==> config.mk <==
export PLATFORM = ihp-sg13g2
export DESIGN_NAME = pc_fetch_unit
export DESIGN_NICKNAME = d
export VERILOG_FILES = /design/src/rtl/mips_pkg.sv /design/src/rtl/pc_fetch_unit_skid_buf.sv /design/src/rtl/pc_fetch_unit.sv
export SDC_FILE = /design/constraint.sdc
export NUM_CORES = 1
export LEC_CHECK = 0
export BUFFER_PORTS_ARGS = -buffer_cell sg13g2_buf_2
export CAP_MARGIN = 15
export CORE_ASPECT_RATIO = 0.5
export CORE_UTILIZATION = 45
export DETAILED_ROUTE_END_ITERATION = 12
export PLACE_DENSITY_LB_ADDON = 0.3
export SKIP_LAST_GASP = 1
export SYNTH_ARGS = -nofsm -noshare
export SYNTH_HDL_FRONTEND = slang
export SYNTH_SLANG_ARGS = --single-unit
export TNS_END_PERCENT = 5
==> constraint.sdc <==
create_clock -name clk -period 1.4 [get_ports clk]
set_clock_uncertainty 0.15 [all_clocks]
set_input_delay 0.28 -clock clk [delete_from_list [all_inputs] [get_ports clk]]
set_output_delay 0.28 -clock clk [all_outputs]
set_load 0.005 [all_outputs]
==> src/rtl/mips_pkg.sv <==
// ---------------------------------------------------------------------------
// mips_pkg
// Shared definitions for the instruction-fetch front end.
//   WORD_W              datapath / address width
//   FETCH_*             2-bit fetch-state encoding (IDLE/REQ/HOLD/DROP)
//   PC_STEP_DEFAULT     constant fed to the external PC-increment adder
//   RESET_PC_DEFAULT    PC loaded on reset
//   EXC_VECTOR_DEFAULT  redirect destination for a misaligned target
//   fetch_entry_t       one fetched word together with its PC+4
// ---------------------------------------------------------------------------
package mips_pkg;

  localparam int WORD_W = 32;

  localparam logic [1:0] FETCH_IDLE = 2'd0;
  localparam logic [1:0] FETCH_REQ  = 2'd1;
  localparam logic [1:0] FETCH_HOLD = 2'd2;
  localparam logic [1:0] FETCH_DROP = 2'd3;

  localparam logic [WORD_W-1:0] PC_STEP_DEFAULT    = 32'd4;
  localparam logic [WORD_W-1:0] RESET_PC_DEFAULT   = 32'h0000_0000;
  localparam logic [WORD_W-1:0] EXC_VECTOR_DEFAULT = 32'h0000_0180;

  typedef struct packed {
    logic [WORD_W-1:0] instr;
    logic [WORD_W-1:0] pc4;
  } fetch_entry_t;

endpackage

==> src/rtl/pc_fetch_unit_skid_buf.sv <==
// ---------------------------------------------------------------------------
// fetch_skid_buf
// One-entry holding register for a word that memory returned while the
// IF/ID register was stalled.
//   clk    in   rising-edge clock
//   rst_n  in   synchronous active-low reset
//   load   in   capture din
//   clear  in   discard the held entry (clear wins over load)
//   din    in   {instr, pc4} from the fetch path
//   dout   out  held {instr, pc4}
// ---------------------------------------------------------------------------
module fetch_skid_buf
  import mips_pkg::*;
(
  input  logic         clk,
  input  logic         rst_n,
  input  logic         load,
  input  logic         clear,
  input  fetch_entry_t din,
  output fetch_entry_t dout
);

  // The entry is wiped on reset and on a redirect so that a word fetched
  // down the wrong path can never be replayed into decode later on.
  always_ff @(posedge clk) begin
    if (!rst_n) begin
      dout <= '0;
    end else if (clear) begin
      dout <= '0;
    end else if (load) begin
      dout <= din;
    end
  end

endmodule

==> src/rtl/pc_fetch_unit.sv <==
// ---------------------------------------------------------------------------
// pc_fetch_unit
// Instruction-fetch front end: owns the PC, drives the external increment
// adder, runs the req/ack handshake with instruction memory and feeds the
// IF/ID register, handling stall, branch and jump redirects.
// Build option: define PC_ALIGN_CHECK_EN to send misaligned redirect targets
// to EXC_VECTOR and pulse align_err_o; otherwise the low two target bits are
// simply cleared and align_err_o stays 0.
// Ports:
//   clk, rst_n                       clock, synchronous active-low reset
//   pc_o / add_b_o / pc_inc_i        external adder: A, B and sum
//   stall_i                          IF/ID cannot accept this cycle
//   branch_taken_i, branch_target_i  branch redirect
//   jump_i, jump_target_i            jump redirect (wins over branch)
//   imem_req_o, imem_addr_o          fetch request and address
//   imem_ack_i, instr_i              memory response
//   if_valid_o, if_instr_o, if_pc4_o IF/ID register contents
//   align_err_o                      one-cycle misaligned-target pulse
// ---------------------------------------------------------------------------
module pc_fetch_unit
  import mips_pkg::*;
#(
  parameter logic [WORD_W-1:0] RESET_PC   = RESET_PC_DEFAULT,
  parameter logic [WORD_W-1:0] EXC_VECTOR = EXC_VECTOR_DEFAULT,
  parameter logic [WORD_W-1:0] PC_STEP    = PC_STEP_DEFAULT
) (
  input  logic              clk,
  input  logic              rst_n,
  output logic [WORD_W-1:0] pc_o,
  output logic [WORD_W-1:0] add_b_o,
  input  logic [WORD_W-1:0] pc_inc_i,
  input  logic              stall_i,
  input  logic              branch_taken_i,
  input  logic [WORD_W-1:0] branch_target_i,
  input  logic              jump_i,
  input  logic [WORD_W-1:0] jump_target_i,
  output logic              imem_req_o,
  output logic [WORD_W-1:0] imem_addr_o,
  input  logic              imem_ack_i,
  input  logic [WORD_W-1:0] instr_i,
  output logic              if_valid_o,
  output logic [WORD_W-1:0] if_instr_o,
  output logic [WORD_W-1:0] if_pc4_o,
  output logic              align_err_o
);

  logic [1:0]        state;
  logic [WORD_W-1:0] pc;
  logic              drop_pending;
  logic              redirect;
  logic [WORD_W-1:0] raw_target;
  logic [WORD_W-1:0] redirect_pc;
  logic              target_misaligned;
  logic              live_ack;
  logic              skid_load;
  fetch_entry_t      skid_din;
  fetch_entry_t      skid_q;

  // A jump outranks a branch when both arrive together.
  assign redirect   = jump_i | branch_taken_i;
  assign raw_target = jump_i ? jump_target_i : branch_target_i;

`ifdef PC_ALIGN_CHECK_EN
  // Misaligned targets are diverted to the exception vector.
  assign target_misaligned = redirect && (raw_target[1:0] != 2'b00);
  assign redirect_pc       = target_misaligned ? EXC_VECTOR : raw_target;
`else
  // Without the check the target is silently word-aligned.
  logic unused_align_bits;
  assign target_misaligned = 1'b0;
  assign redirect_pc       = {raw_target[WORD_W-1:2], 2'b00};
  assign unused_align_bits = ^{EXC_VECTOR, raw_target[1:0]};
`endif

  // The PC feeds both the adder and memory straight from the register, so
  // neither output has a combinational path from any input.
  assign pc_o        = pc;
  assign imem_addr_o = pc;
  assign add_b_o     = PC_STEP;
  assign imem_req_o  = (state == FETCH_REQ);

  // An ack answering a request abandoned by an earlier redirect is stale
  // and must never be mistaken for the current fetch.
  assign live_ack = imem_ack_i & ~drop_pending;

  // A word that arrives while decode is stalled is parked in the skid
  // buffer; any redirect throws the parked word away.
  assign skid_load = (state == FETCH_REQ) && !redirect && live_ack && stall_i;
  assign skid_din  = {instr_i, pc_inc_i};

  fetch_skid_buf u_skid (
    .clk   (clk),
    .rst_n (rst_n),
    .load  (skid_load),
    .clear (redirect),
    .din   (skid_din),
    .dout  (skid_q)
  );

  // Fetch sequencer. A redirect takes precedence over stall and the
  // sequential path: it loads the new PC, empties IF/ID and, if a request
  // is still in flight, remembers to swallow its ack. Otherwise REQ
  // advances the PC on every live ack, diverting to HOLD when decode is
  // stalled, and HOLD replays the parked word once the stall lifts.
  always_ff @(posedge clk) begin
    if (!rst_n) begin
      state        <= FETCH_IDLE;
      pc           <= RESET_PC;
      drop_pending <= 1'b0;
      if_valid_o   <= 1'b0;
      if_instr_o   <= '0;
      if_pc4_o     <= '0;
      align_err_o  <= 1'b0;
    end else begin
      align_err_o <= target_misaligned;
      if (imem_ack_i) begin
        drop_pending <= 1'b0;
      end
      if (redirect) begin
        pc         <= redirect_pc;
        if_valid_o <= 1'b0;
        if ((state == FETCH_REQ) && !imem_ack_i) begin
          state        <= FETCH_DROP;
          drop_pending <= 1'b1;
        end else begin
          state <= FETCH_REQ;
        end
      end else begin
        case (state)
          FETCH_IDLE: begin
            state <= FETCH_REQ;
          end
          FETCH_REQ: begin
            if (live_ack) begin
              pc <= pc_inc_i;
              if (stall_i) begin
                state <= FETCH_HOLD;
              end else begin
                if_instr_o <= instr_i;
                if_pc4_o   <= pc_inc_i;
                if_valid_o <= 1'b1;
              end
            end else if (!stall_i) begin
              if_valid_o <= 1'b0;
            end
          end
          FETCH_HOLD: begin
            if (!stall_i) begin
              if_instr_o <= skid_q.instr;
              if_pc4_o   <= skid_q.pc4;
              if_valid_o <= 1'b1;
              state      <= FETCH_REQ;
            end
          end
          FETCH_DROP: begin
            if (imem_ack_i) begin
              state <= FETCH_REQ;
            end
          end
          default: begin
            state <= FETCH_IDLE;
          end
        endcase
      end
    end
  end

endmodule
* Word level (Yosys, flattened, before mapping) *
Index checks and enable logic that the tools add are counted.

operators by class
  eq/ne operators = 11
  reductions and logical operators = 16
  bitwise logic cells = 5
  muxes and demuxes = 26

operators with widths
  cell                count
  $mux 32             10
  $pmux 32 s2         2
  $mux 2              6
  $pmux 2 s4          1
  $mux 1              6
  $ne 3x2->1 const B  2
  $ne 3x3->1 const B  2
  $reduce_and 2->1    3
  $reduce_bool 2->1   3
  $reduce_and 5->1    1
  $eq 2x2->1 const B  2
  $logic_and 1x1->1   4
  $ne 2x2->1 const B  2
  $reduce_and 4->1    1
  $ne 3x1->1 const B  1
  $not 1->1           3
  $eq 2x1->1 const B  1
  $logic_not 1->1     2
  $logic_not 2->1     1
  $ne 2x1->1 const B  1
  $pmux 1 s2          1
  $reduce_or 2->1     1
  $and 1x1->1         1
  $or 1x1->1          1

word-level totals
  input bits = 134
  word-level logic and storage cells = 67
  bits in registers = 164
  output and inout port bits = 163

* Longest topological paths before layout *
Gate-level depths: netlist (run 1).

  depth in word-level cells = 5
  mapped depth = 8
  gate-level depth less buffers = 5

* Modules after synthesis *
A second synthesis (run 1) with hierarchy kept.

second synthesis, totals
  cell total of the unflattened synthesis = 923
  area total of the unflattened synthesis = 15682.5 um2

modules (own cells, without submodules)
  module          cells an instance  times used  area each (um2)  seq. area each (um2)
  pc_fetch_unit   644                1           10110.5          4898.9
  fetch_skid_buf  279                1           5572.0           3135.3

* Worst setup path before layout (run 1) *
OpenSTA, ideal clock, no wires.

  kind = input-to-reg
  from = input port jump_i
  to = register u_skid.dout[0] (netlist bit)
  setup slack = 0.150 ns
  stages = 8
  arrival time = 0.974 ns
  cell sequence = buf_2 -> nor2_2 -> buf_8 -> and4_1 -> buf_8 -> buf_8 -> nand2_1 -> a21oi_1

between the ends
  word-level cells in the longest chain between the ends = 5
  elaborated cells between the ends (all ways) = 6

RTL lines
  item                            RTL line                      RTL
  start: declaration              pc_fetch_unit.sv:35           input logic jump_i,
  $or 1x1->1 (*)                  pc_fetch_unit.sv:60           assign redirect = jump_i | branch_taken_i;
  $logic_not 1->1                 pc_fetch_unit.sv:88           assign skid_load = (state == FETCH_REQ) && !redirect && live_ack && stall_i;
  $logic_and 1x1->1 (3 in a row)  pc_fetch_unit.sv:88
  end signal: assignment          pc_fetch_unit_skid_buf.sv:31  dout <= din;
  end: declaration                pc_fetch_unit_skid_buf.sv:20  output fetch_entry_t dout

Mark *: on every way between the ends. The rest lies on a longest branch, timed or not.
A chain may end at the register's enable or synchronous reset.

* Final worst setup path (run 1) *
  from = input port jump_i
  to = register pc[24] (netlist: imem_addr_o[24])

between the ends
  word-level cells in the longest chain between the ends = 3
  elaborated cells between the ends (all ways) = 6

RTL lines
  item                         RTL line              RTL
  $or 1x1->1                   pc_fetch_unit.sv:60
  $reduce_bool 2->1 (no line)  -
  $reduce_and 2->1 (no line)   -
  end signal: assignment       pc_fetch_unit.sv:120  pc <= redirect_pc;
  end signal: assignment       pc_fetch_unit.sv:135  pc <= pc_inc_i;
  end: declaration             pc_fetch_unit.sv:48   logic [WORD_W-1:0] pc;

Several ways; a longest one is shown, not always the timed one.

==> results.py, run 1 <==
metrics = {
    "global_routing": {
        "grt.overflow.total": 0,
        "grt_max_degree": 17,
        "grt_first_pass_wirelength_mm": 61.3,
        "grt_usage_pct": 10.9,
        "grt_pass1_vias": 8589,
        "grt_antenna_before_repair": 0,
    },
    "cts": {
        "cts_root_buffer": "buf_8",
        "htree_levels": 5,
        "cts.sinks": 164,
        "cts_inserted_buffers": 49,
        "clkTransAtPathRegs_ps": 30,
        "insertion_delay_ps": 370,
        "cts_tree": "done",
        "cts_buffer_depth": 3,
    },
    "timing": {
        "setup_tns_ps": -22.5,
        "drv_fanout": 1,
        "rsz0062_at_grt": "true",
        "slew_violations": 0,
        "setup_ws_ps": -18.3,
        "fmax_mhz": 705,
        "max_slew_margin_pct": 91.7,
        "final.period_utilization_pct": 101,
        "hold_violations": 0,
        "setup_viol_count_final": 2,
        "min_period_ps": 1420,
        "tightestPinTransition_ps": 207,
    },
    "worst_setup_path": {
        "r2r-start": "state[1]",
        "startpoint": "jump_i",
        "worstPathArrival_ps": 1500,
        "cp.required_ps": 1490,
        "critPathLaunchType": "input pin",
        "crit_fanout": 7,
        "reg2reg_setup_slack_ps": 10,
        "critPathCaptureType": "register",
        "critical_path_class": "in2reg",
        "r2r_cells": 6,
        "r2r_end": "if_instr_o[4]",
    },
    "logic_synthesis": {
        "synthCells": 922,
        "synth.most_common_cell": "dfrbpq_1",
        "synth.avg_cell_area_um2": 16.2,
        "ys_warn_count": 1,
        "syn_area_um2": 15000,
        "yosysSeqAreaShare_pct": 53.7,
        "synth_ff_type": "dfrbpq_1",
        "synthTopCellsByCount": "dfrbpq_1 (164), a21oi_1 (161), nand2_1 (134), o21ai_1 (128), buf_1 (104)",
        "ys_ff_latch": 164,
        "ys_types": 27,
        "synth_top_area_share_pct": 53.7,
        "yosysTopAreaCell": "dfrbpq_1",
        "synthTopCellsByArea": "dfrbpq_1 (54%), a21oi_1 (9.8%), o21ai_1 (7.8%)",
    },
    "power": {
        "power.internal_uw": 10400,
        "switching_share_pct": 17.2,
        "switchingPower_uw": 2170,
        "p_clk_share_pct": 39.6,
        "seq_power_share_pct": 51.9,
        "p_leak_uw": 0.794,
        "power_density_nw_per_um2": 563,
        "power_frac_comb_pct": 8.5,
        "irDropWorstVdd_mv": 5.95,
    },
    "layout": {
        "seq_area_um2": 8030,
        "multi_input_area_um2": 5070,
        "syn2layout_area_growth_pct": 49.4,
        "fin_nets": 1680,
        "n_fill_cell": 1458,
        "fin_area_um2": 22400,
        "n_antenna_cell": 0,
        "drive_gt1_share_pct": 25.3,
    },
    "hold_path": {
        "min_from": "jump_target_i[4]",
        "holdPathEnd": "imem_addr_o[4]",
        "min_path_type": "in2reg",
        "min_delay_path_depth": 3,
    },
    "detailed_routing": {
        "drcViolationCount": 0,
        "first_iter_violations": 594,
        "vias": 8565,
        "dr.pass1.iters": 5,
        "wl_per_cell_um": 26.5,
        "postRouteAntennaNets": 0,
        "via_per_inst": 5.53,
        "totalWireLength_mm": 41.0,
    },
    "floorplanning": {
        "die_area_um2": 48000,
        "taps": 0,
        "design.core.area_um2": 32100,
        "fp.dieH_um": 164,
        "die-width_um": 293,
        "start_util_pct": 46.6,
        "pin_count": 297,
        "num_rows": 33,
    },
    "run_status": {
        "violations": "max-fanout violations, negative setup slack",
        "run_status": "finished, violations left",
    },
    "placement": {
        "numPortBuffers": 259,
        "place_hpwl_mm": 30.1,
        "gp_congestion": 0.503,
        "placed_area_um2": 18800,
    },
    "run": {
        "cap_violations": 0,
    },
}
how the worst max path moves through the flow:
| stage | endpoint | slack [ps] | cells after the start |
|---|---|---|---|
| floorplan | u_skid.dout[0] | 150 | 8 |
| global placement | u_skid.dout[19] | -80 | 7 |
| detailed placement | u_skid.dout[44] | -110 | 8 |
| CTS | if_instr_o[10] | 2 | 6 |
| global route | if_instr_o[4] | -70 | 8 |
| finish | imem_addr_o[24] | -20 | 8 |
cells by family (layout without fill, tap and decap cells):
logic type	after synthesis	in the layout	synth area share, %
buf+inv	219	650	12.4
xor+xnor	1	1	0.0970
other cells	2	197	0.0970
flops	164	164	53.7
simple gates	152	152	7.72
compound gates	384	384	26.0
through the flow:
stage	power (uW)	hold WS (ps)	utilization, %	worst slack (ps)	std cells
2_1_floorplan	7000	125	-	150	1117
3_3_place_gp	7380	137	58.7	-78.9	1371
3_5_place_dp	7410	140	58.7	-110	1372
4_1_cts	12600	0.0321	69.6	1.66	1546
5_1_grt	13000	8.10	69.7	-65.0	1548
6_report	12600	19.8	69.7	-18.3	1548
metal layers:
layer,track usage (%),vias up,routed length (um)
Metal1,-,4356,-
Metal3,14.4,363,14500
Metal5,0,-,8
Metal4,0.450,3,2630
Metal2,30.5,3843,23800
layout make-up:
cell class	count	share of cell area (%)
inverters	67	1.64
clock inverters	4	0.0973
clock buffers	49	6.72
flip-flops and latches	164	35.9
multi-input cells	537	22.6
tie cells	197	6.39
repair buffers	530	26.6
worst max-delay path, stage by stage:
cell and delay (ps):
buf_2 70, buf_1 150, nor2b_2 110, buf_2 120
buf_1 150, a22oi_1 110, dlygate4sd3_1 420, a21oi_1 90
flip-flops by register name, summed over array words and instances (netlist names):
signal	cells
imem_addr_o	32
if_valid_o	1
state	2
u_skid.dout	64
if_instr_o	32
if_pc4_o	32
drop_pending	1
timing repair:
item / 4_1_cts / 5_1_grt
gates cloned: 0 / 0
pin swaps: 1 / 1
setup buffers: 0 / 2
hold buffers: 121 / 0
hold endpoints to repair: 153 / 0
gates resized for setup: 0 / 5
endpoints found under the setup margin: 1 / 109
power by group through the flow:
stage	Combinational [uW]	Sequential [uW]	Clock, uW
global placement	794	6590	0
finish	1070	6540	4990
CTS	1030	6540	5020
floorplan	413	6580	0
detailed placement	812	6590	0
global route	1170	6550	5260
cells in the final DEF, fill, tap and decap left out, drive strengths merged:
cell,count
a21oi,161
a221oi,65
a22oi,30
and2,1
and4,1
buf,458
dfrbpq,164
dlygate4sd3,121
inv,71
nand2,135
nand2b,5
nand3,1
nand3b,1
nand4,1
nor2,4
nor2b,2
nor3,1
o21ai,128
tiehi,165
tielo,32
xnor2,1
Power figures use the tool's default switching activity.
==> inputs of run 2 (changes only) <==
--- a/config.mk
+++ b/config.mk
@@ -8,7 +8,7 @@
 export BUFFER_PORTS_ARGS = -buffer_cell sg13g2_buf_2
 export CAP_MARGIN = 15
 export CORE_ASPECT_RATIO = 0.5
-export CORE_UTILIZATION = 45
+export CORE_UTILIZATION = 27
 export DETAILED_ROUTE_END_ITERATION = 12
 export PLACE_DENSITY_LB_ADDON = 0.3
 export SKIP_LAST_GASP = 1
==> results.py, run 2 (synthesis results as in run 1) <==
metrics = {
    "detailed_routing": {
        "wl_per_cell_um": 26.9,
        "dr.pass1.iters": 4,
        "vias": 7928,
        "drcViolationCount": 0,
        "postRouteAntennaNets": 0,
        "first_iter_violations": 420,
        "via_per_inst": 5.37,
        "totalWireLength_mm": 39.7,
    },
    "cts": {
        "cts_tree": "done",
        "insertion_delay_ps": 300,
        "cts_root_buffer": "buf_16",
        "cts.sinks": 164,
        "postCtsSetupRepairBufs": 0,
        "clkTransAtPathRegs_ps": 20,
        "cts_buffer_depth": 3,
        "htree_levels": 5,
        "cts_inserted_buffers": 49,
    },
    "worst_setup_path": {
        "worstPathArrival_ps": 1370,
        "slowest_delay_ps": 180,
        "cp_top_family": "buffers and inverters",
        "cp.required_ps": 1400,
        "path_cells": "buf_1 > nand2b_1 > buf_1 > buf_2 > buf_1 > o21ai_1 > a221oi_1",
        "critPathSlowestCell": "dfrbpq_1",
        "crit_fanout": 8,
        "critPathCaptureType": "register",
        "crit_top_cell": "buf_1",
        "critical_path_class": "reg2reg",
        "critPathLaunchType": "register",
        "path_buf_inv": 4,
    },
    "power": {
        "power.total_uw": 14400,
        "power_density_nw_per_um2": 660,
        "p_leak_uw": 2.15,
        "irDropWorstVdd_mv": 34.4,
    },
    "timing": {
        "max_slew_margin_pct": 89.4,
        "fmax_mhz": 730,
        "tightestPinTransition_ps": 265,
        "drv_fanout": 1,
        "setup_viol_count_final": 0,
        "min_period_ps": 1370,
        "hold_violations": 0,
        "setup_tns_ps": 0,
        "rsz0062_at_grt": "true",
        "slew_violations": 0,
        "final.period_utilization_pct": 97.9,
    },
    "floorplanning": {
        "num_rows": 43,
        "die_area_um2": 74200,
        "pin_count": 297,
        "design.core.area_um2": 54100,
        "fp.dieH_um": 202,
        "start_util_pct": 27.7,
        "taps": 0,
        "die-width_um": 368,
    },
    "global_routing": {
        "grt_usage_pct": 6.71,
        "grt.overflow.total": 0,
        "grt_max_degree": 17,
        "grt_antenna_before_repair": 0,
        "grt_pass1_vias": 8028,
        "grt_first_pass_wirelength_mm": 57.8,
    },
    "layout": {
        "utilization_pct": 40.4,
        "drive_gt1_share_pct": 26.5,
        "final_cell_mix": "buf_2 (298), tiehi (165), dfrbpq_1 (164)",
        "final_common_cell": "buf_2",
        "multi_input_area_um2": 5060,
        "fin_nets": 1609,
        "seq_area_um2": 8030,
        "largest_reg_flops": 64,
        "n_antenna_cell": 0,
        "top_register": "u_skid.dout",
        "n_fill_cell": 3409,
        "syn2layout_area_growth_pct": 45.8,
    },
    "placement": {
        "gp_congestion": 0.492,
        "place_hpwl_mm": 31.8,
        "numPortBuffers": 259,
    },
    "run": {
        "cap_violations": 0,
    },
    "hold_path": {
        "min_path_type": "in2reg",
    },
    "run_status": {
        "violations": "max-fanout violations",
        "run_status": "finished, violations left",
    },
}
-- run 2: final timing paths --
path | startpoint | to | slack, ps | cells after the start
max reg2reg | state[1] | if_instr_o[3] | 30 | 7
max | state[1] | if_instr_o[3] | 30 | 7
min reg2reg | u_skid.dout[39] | u_skid.dout[39] | 140 | 2
min | pc_inc_i[21] | u_skid.dout[21] | 30 | 3
-- run 2: worst min-delay path: stages --
cell and delay, ps:
buf_2 70, nand2_1 40, a21oi_1 50
-- run 2: layer usage --
layer	vias up	wire length, um	track usage (%)
Metal5	-	0	0
Metal4	0	898	0
Metal3	153	14500	9.34
Metal2	3573	24300	18.7
Metal1	4202	-	-
-- run 2: cell type report --
cell class	count	area share (%)
Clock buffer	49	10.2
Clock inverter	4	0.0997
Inverter	67	1.68
Multi-Input combinational cell	537	23.2
Sequential cell	164	36.8
Tie cell	197	6.55
Timing Repair Buffer	459	21.5
-- run 2: per-stage QoR --
stage | setup slack [ps] | cell area, um2 | std cells | hold WS, ps
finish | 29.9 | 21800 | 1477 | 32.7
global route | -49.5 | 21800 | 1477 | 6.35
CTS | 3.30 | 21600 | 1462 | 1.16
detailed placement | -64.5 | 18800 | 1376 | 140
global placement | -43.0 | 18800 | 1376 | 135
floorplan | 150 | 16400 | 1117 | 125
-- run 2: power by group --
group,switching [uW],internal [uW]
Clock,1870,5070
Sequential,50.0,6500
Combinational,492,427
-- run 2: repair_timing --
action	4_1_cts	5_1_grt
hold buffers	33	15
endpoints found under the hold margin	33	13
endpoints found under the setup margin	0	24
gates resized for setup	0	3
==> inputs of run 3 (changes only) <==
--- a/config.mk
+++ b/config.mk
@@ -11,6 +11,8 @@
 export CORE_UTILIZATION = 27
 export DETAILED_ROUTE_END_ITERATION = 12
 export PLACE_DENSITY_LB_ADDON = 0.3
+export RECOVER_POWER = 50
+export SETUP_SLACK_MARGIN = 0.5
 export SKIP_LAST_GASP = 1
 export SYNTH_ARGS = -nofsm -noshare
 export SYNTH_HDL_FRONTEND = slang
==> results.py, run 3 (synthesis results as in run 1) <==
metrics = {
    "layout": {
        "drive_gt1_share_pct": 18.3,
        "final_common_cell": "buf_1",
        "fin_area_um2": 21900,
        "final_cell_mix": "buf_1 (217), tiehi (165), dfrbpq_1 (163)",
        "n_fill_cell": 3412,
        "fin_nets": 1611,
        "largest_reg_flops": 64,
        "n_antenna_cell": 0,
        "top_register": "u_skid.dout",
        "syn2layout_area_growth_pct": 46.1,
    },
    "worst_setup_path": {
        "critical_path_class": "reg2reg",
        "worstPathArrival_ps": 1340,
        "crit_fanout": 8,
        "r2r_cells": 8,
        "r2r-start": "state[1]",
        "cp.required_ps": 1420,
        "critPathLaunchType": "register",
        "critPathCaptureType": "register",
        "reg2reg_setup_slack_ps": 80,
        "r2r_end": "imem_addr_o[14]",
    },
    "floorplanning": {
        "num_rows": 43,
        "die_area_um2": 74200,
        "die-width_um": 368,
        "design.core.area_um2": 54100,
        "taps": 0,
        "start_util_pct": 27.7,
        "pin_count": 297,
        "fp.dieH_um": 202,
    },
    "timing": {
        "hold_ws_ps": 30.8,
        "slew_violations": 0,
        "drv_fanout": 1,
        "min_period_ps": 1320,
        "fmax_mhz": 757,
        "hold_violations": 0,
        "setup_viol_count_final": 0,
        "max_slew_margin_pct": 90.2,
        "setup_ws_ps": 78.7,
        "final.period_utilization_pct": 94.4,
        "rsz0062_at_grt": "true",
        "setup_tns_ps": 0,
        "tightestPinTransition_ps": 245,
    },
    "placement": {
        "gp_congestion": 0.491,
        "post-place-ws_ps": -70.3,
        "numPortBuffers": 259,
        "place_hpwl_mm": 31.9,
        "placed_area_um2": 18800,
    },
    "detailed_routing": {
        "totalWireLength_mm": 39.9,
        "wl_metal2_mm": 25.0,
        "vias": 7897,
        "metal4_length_um": 783,
        "postRouteAntennaNets": 0,
        "wl_per_cell_um": 27.0,
        "metal3RoutedLength_mm": 14.1,
        "first_iter_violations": 413,
        "routed.top_layer": "Metal4",
        "via_per_inst": 5.34,
        "dr.pass1.iters": 5,
        "drcViolationCount": 0,
    },
    "power": {
        "power.internal_uw": 12000,
        "power_density_nw_per_um2": 657,
        "switching_share_pct": 16.6,
        "irDropWorstVdd_mv": 12.0,
        "power_frac_comb_pct": 6.2,
        "p_leak_uw": 2.15,
        "p_clk_share_pct": 48.2,
        "switchingPower_uw": 2390,
        "seq_power_share_pct": 45.6,
        "power.total_uw": 14400,
    },
    "cts": {
        "cts_tree": "done",
        "htree_levels": 5,
        "cts_root_buffer": "buf_16",
        "cts_inserted_buffers": 49,
        "cts_buffer_depth": 3,
        "clkTransAtPathRegs_ps": 20,
        "cts.sinks": 164,
        "insertion_delay_ps": 300,
    },
    "global_routing": {
        "grt_max_degree": 17,
        "grt_antenna_before_repair": 0,
        "grt.overflow.total": 0,
        "grt_pass1_vias": 7959,
        "grt_first_pass_wirelength_mm": 58.3,
        "grt_usage_pct": 6.76,
    },
    "run_status": {
        "run_status": "finished, violations left",
        "violations": "max-fanout violations",
    },
    "hold_path": {
        "min_path_type": "in2reg",
        "holdPathEnd": "u_skid.dout[17]",
        "min_delay_path_depth": 3,
        "min_from": "pc_inc_i[17]",
    },
    "run": {
        "cap_violations": 0,
    },
}
run 3: layer usage:
layer / vias up / GRT usage (%)
Metal5: - / 0
Metal4: 0 / 0
Metal3: 145 / 9.10
Metal2: 3535 / 19.2
Metal1: 4217 / -
run 3: power by group through the flow:
| stage | Combinational, uW | Clock (uW) | Sequential [uW] |
|---|---|---|---|
| after detailed placement | 825 | 0 | 6600 |
| after global routing | 987 | 7240 | 6560 |
| after global placement | 815 | 0 | 6590 |
| after CTS | 870 | 7010 | 6550 |
| final | 891 | 6920 | 6550 |
| after floorplan | 419 | 0 | 6580 |
run 3: worst max path at each step:
| stage | startpoint | endpoint | depth (start not counted) |
|---|---|---|---|
| global placement | branch_taken_i | u_skid.dout[43] | 8 |
| global route | state[1] | u_skid.dout[31] | 8 |
| floorplan | jump_i | u_skid.dout[0] | 8 |
| detailed placement | jump_i | u_skid.dout[58] | 8 |
| finish | state[1] | imem_addr_o[14] | 8 |
| CTS | state[1] | if_instr_o[3] | 7 |
run 3: timing repair:
action | in CTS | in global routing
setup buffers | 9 | 10
pin swaps | 16 | 10
hold buffers | 13 | 21
setup endpoints to repair | 294 | 294
hold endpoints to repair | 13 | 21
resized for setup | 25 | 19
run 3: area by class of cell:
cell class                      count  area [um2]  share of cell area (%)
Clock inverter                      4        21.8                  0.0996
Sequential cell                   164        8040                    36.7
Tie cell                          197        1430                    6.54
Clock buffer                       49        2220                    10.2
Timing Repair Buffer              461        4700                    21.5
Inverter                           67         365                    1.67
Multi-Input combinational cell    537        5090                    23.3
run 3: critical path, cell delays in order, from the launching register on:
cell and delay (ps):
dfrbpq_1 170, nand2b_2 110, inv_1 70, nand2_1 140, buf_8 120, buf_1 150
buf_1 110, o21ai_1 100, a21oi_1 80
run 3: stage by stage:
stage | util (%) | cells
after global placement | 34.8 | 1373
after global routing | 40.4 | 1479
after detailed placement | 34.8 | 1373
after CTS | 39.8 | 1448
final | 40.4 | 1479
after floorplan | - | 1117
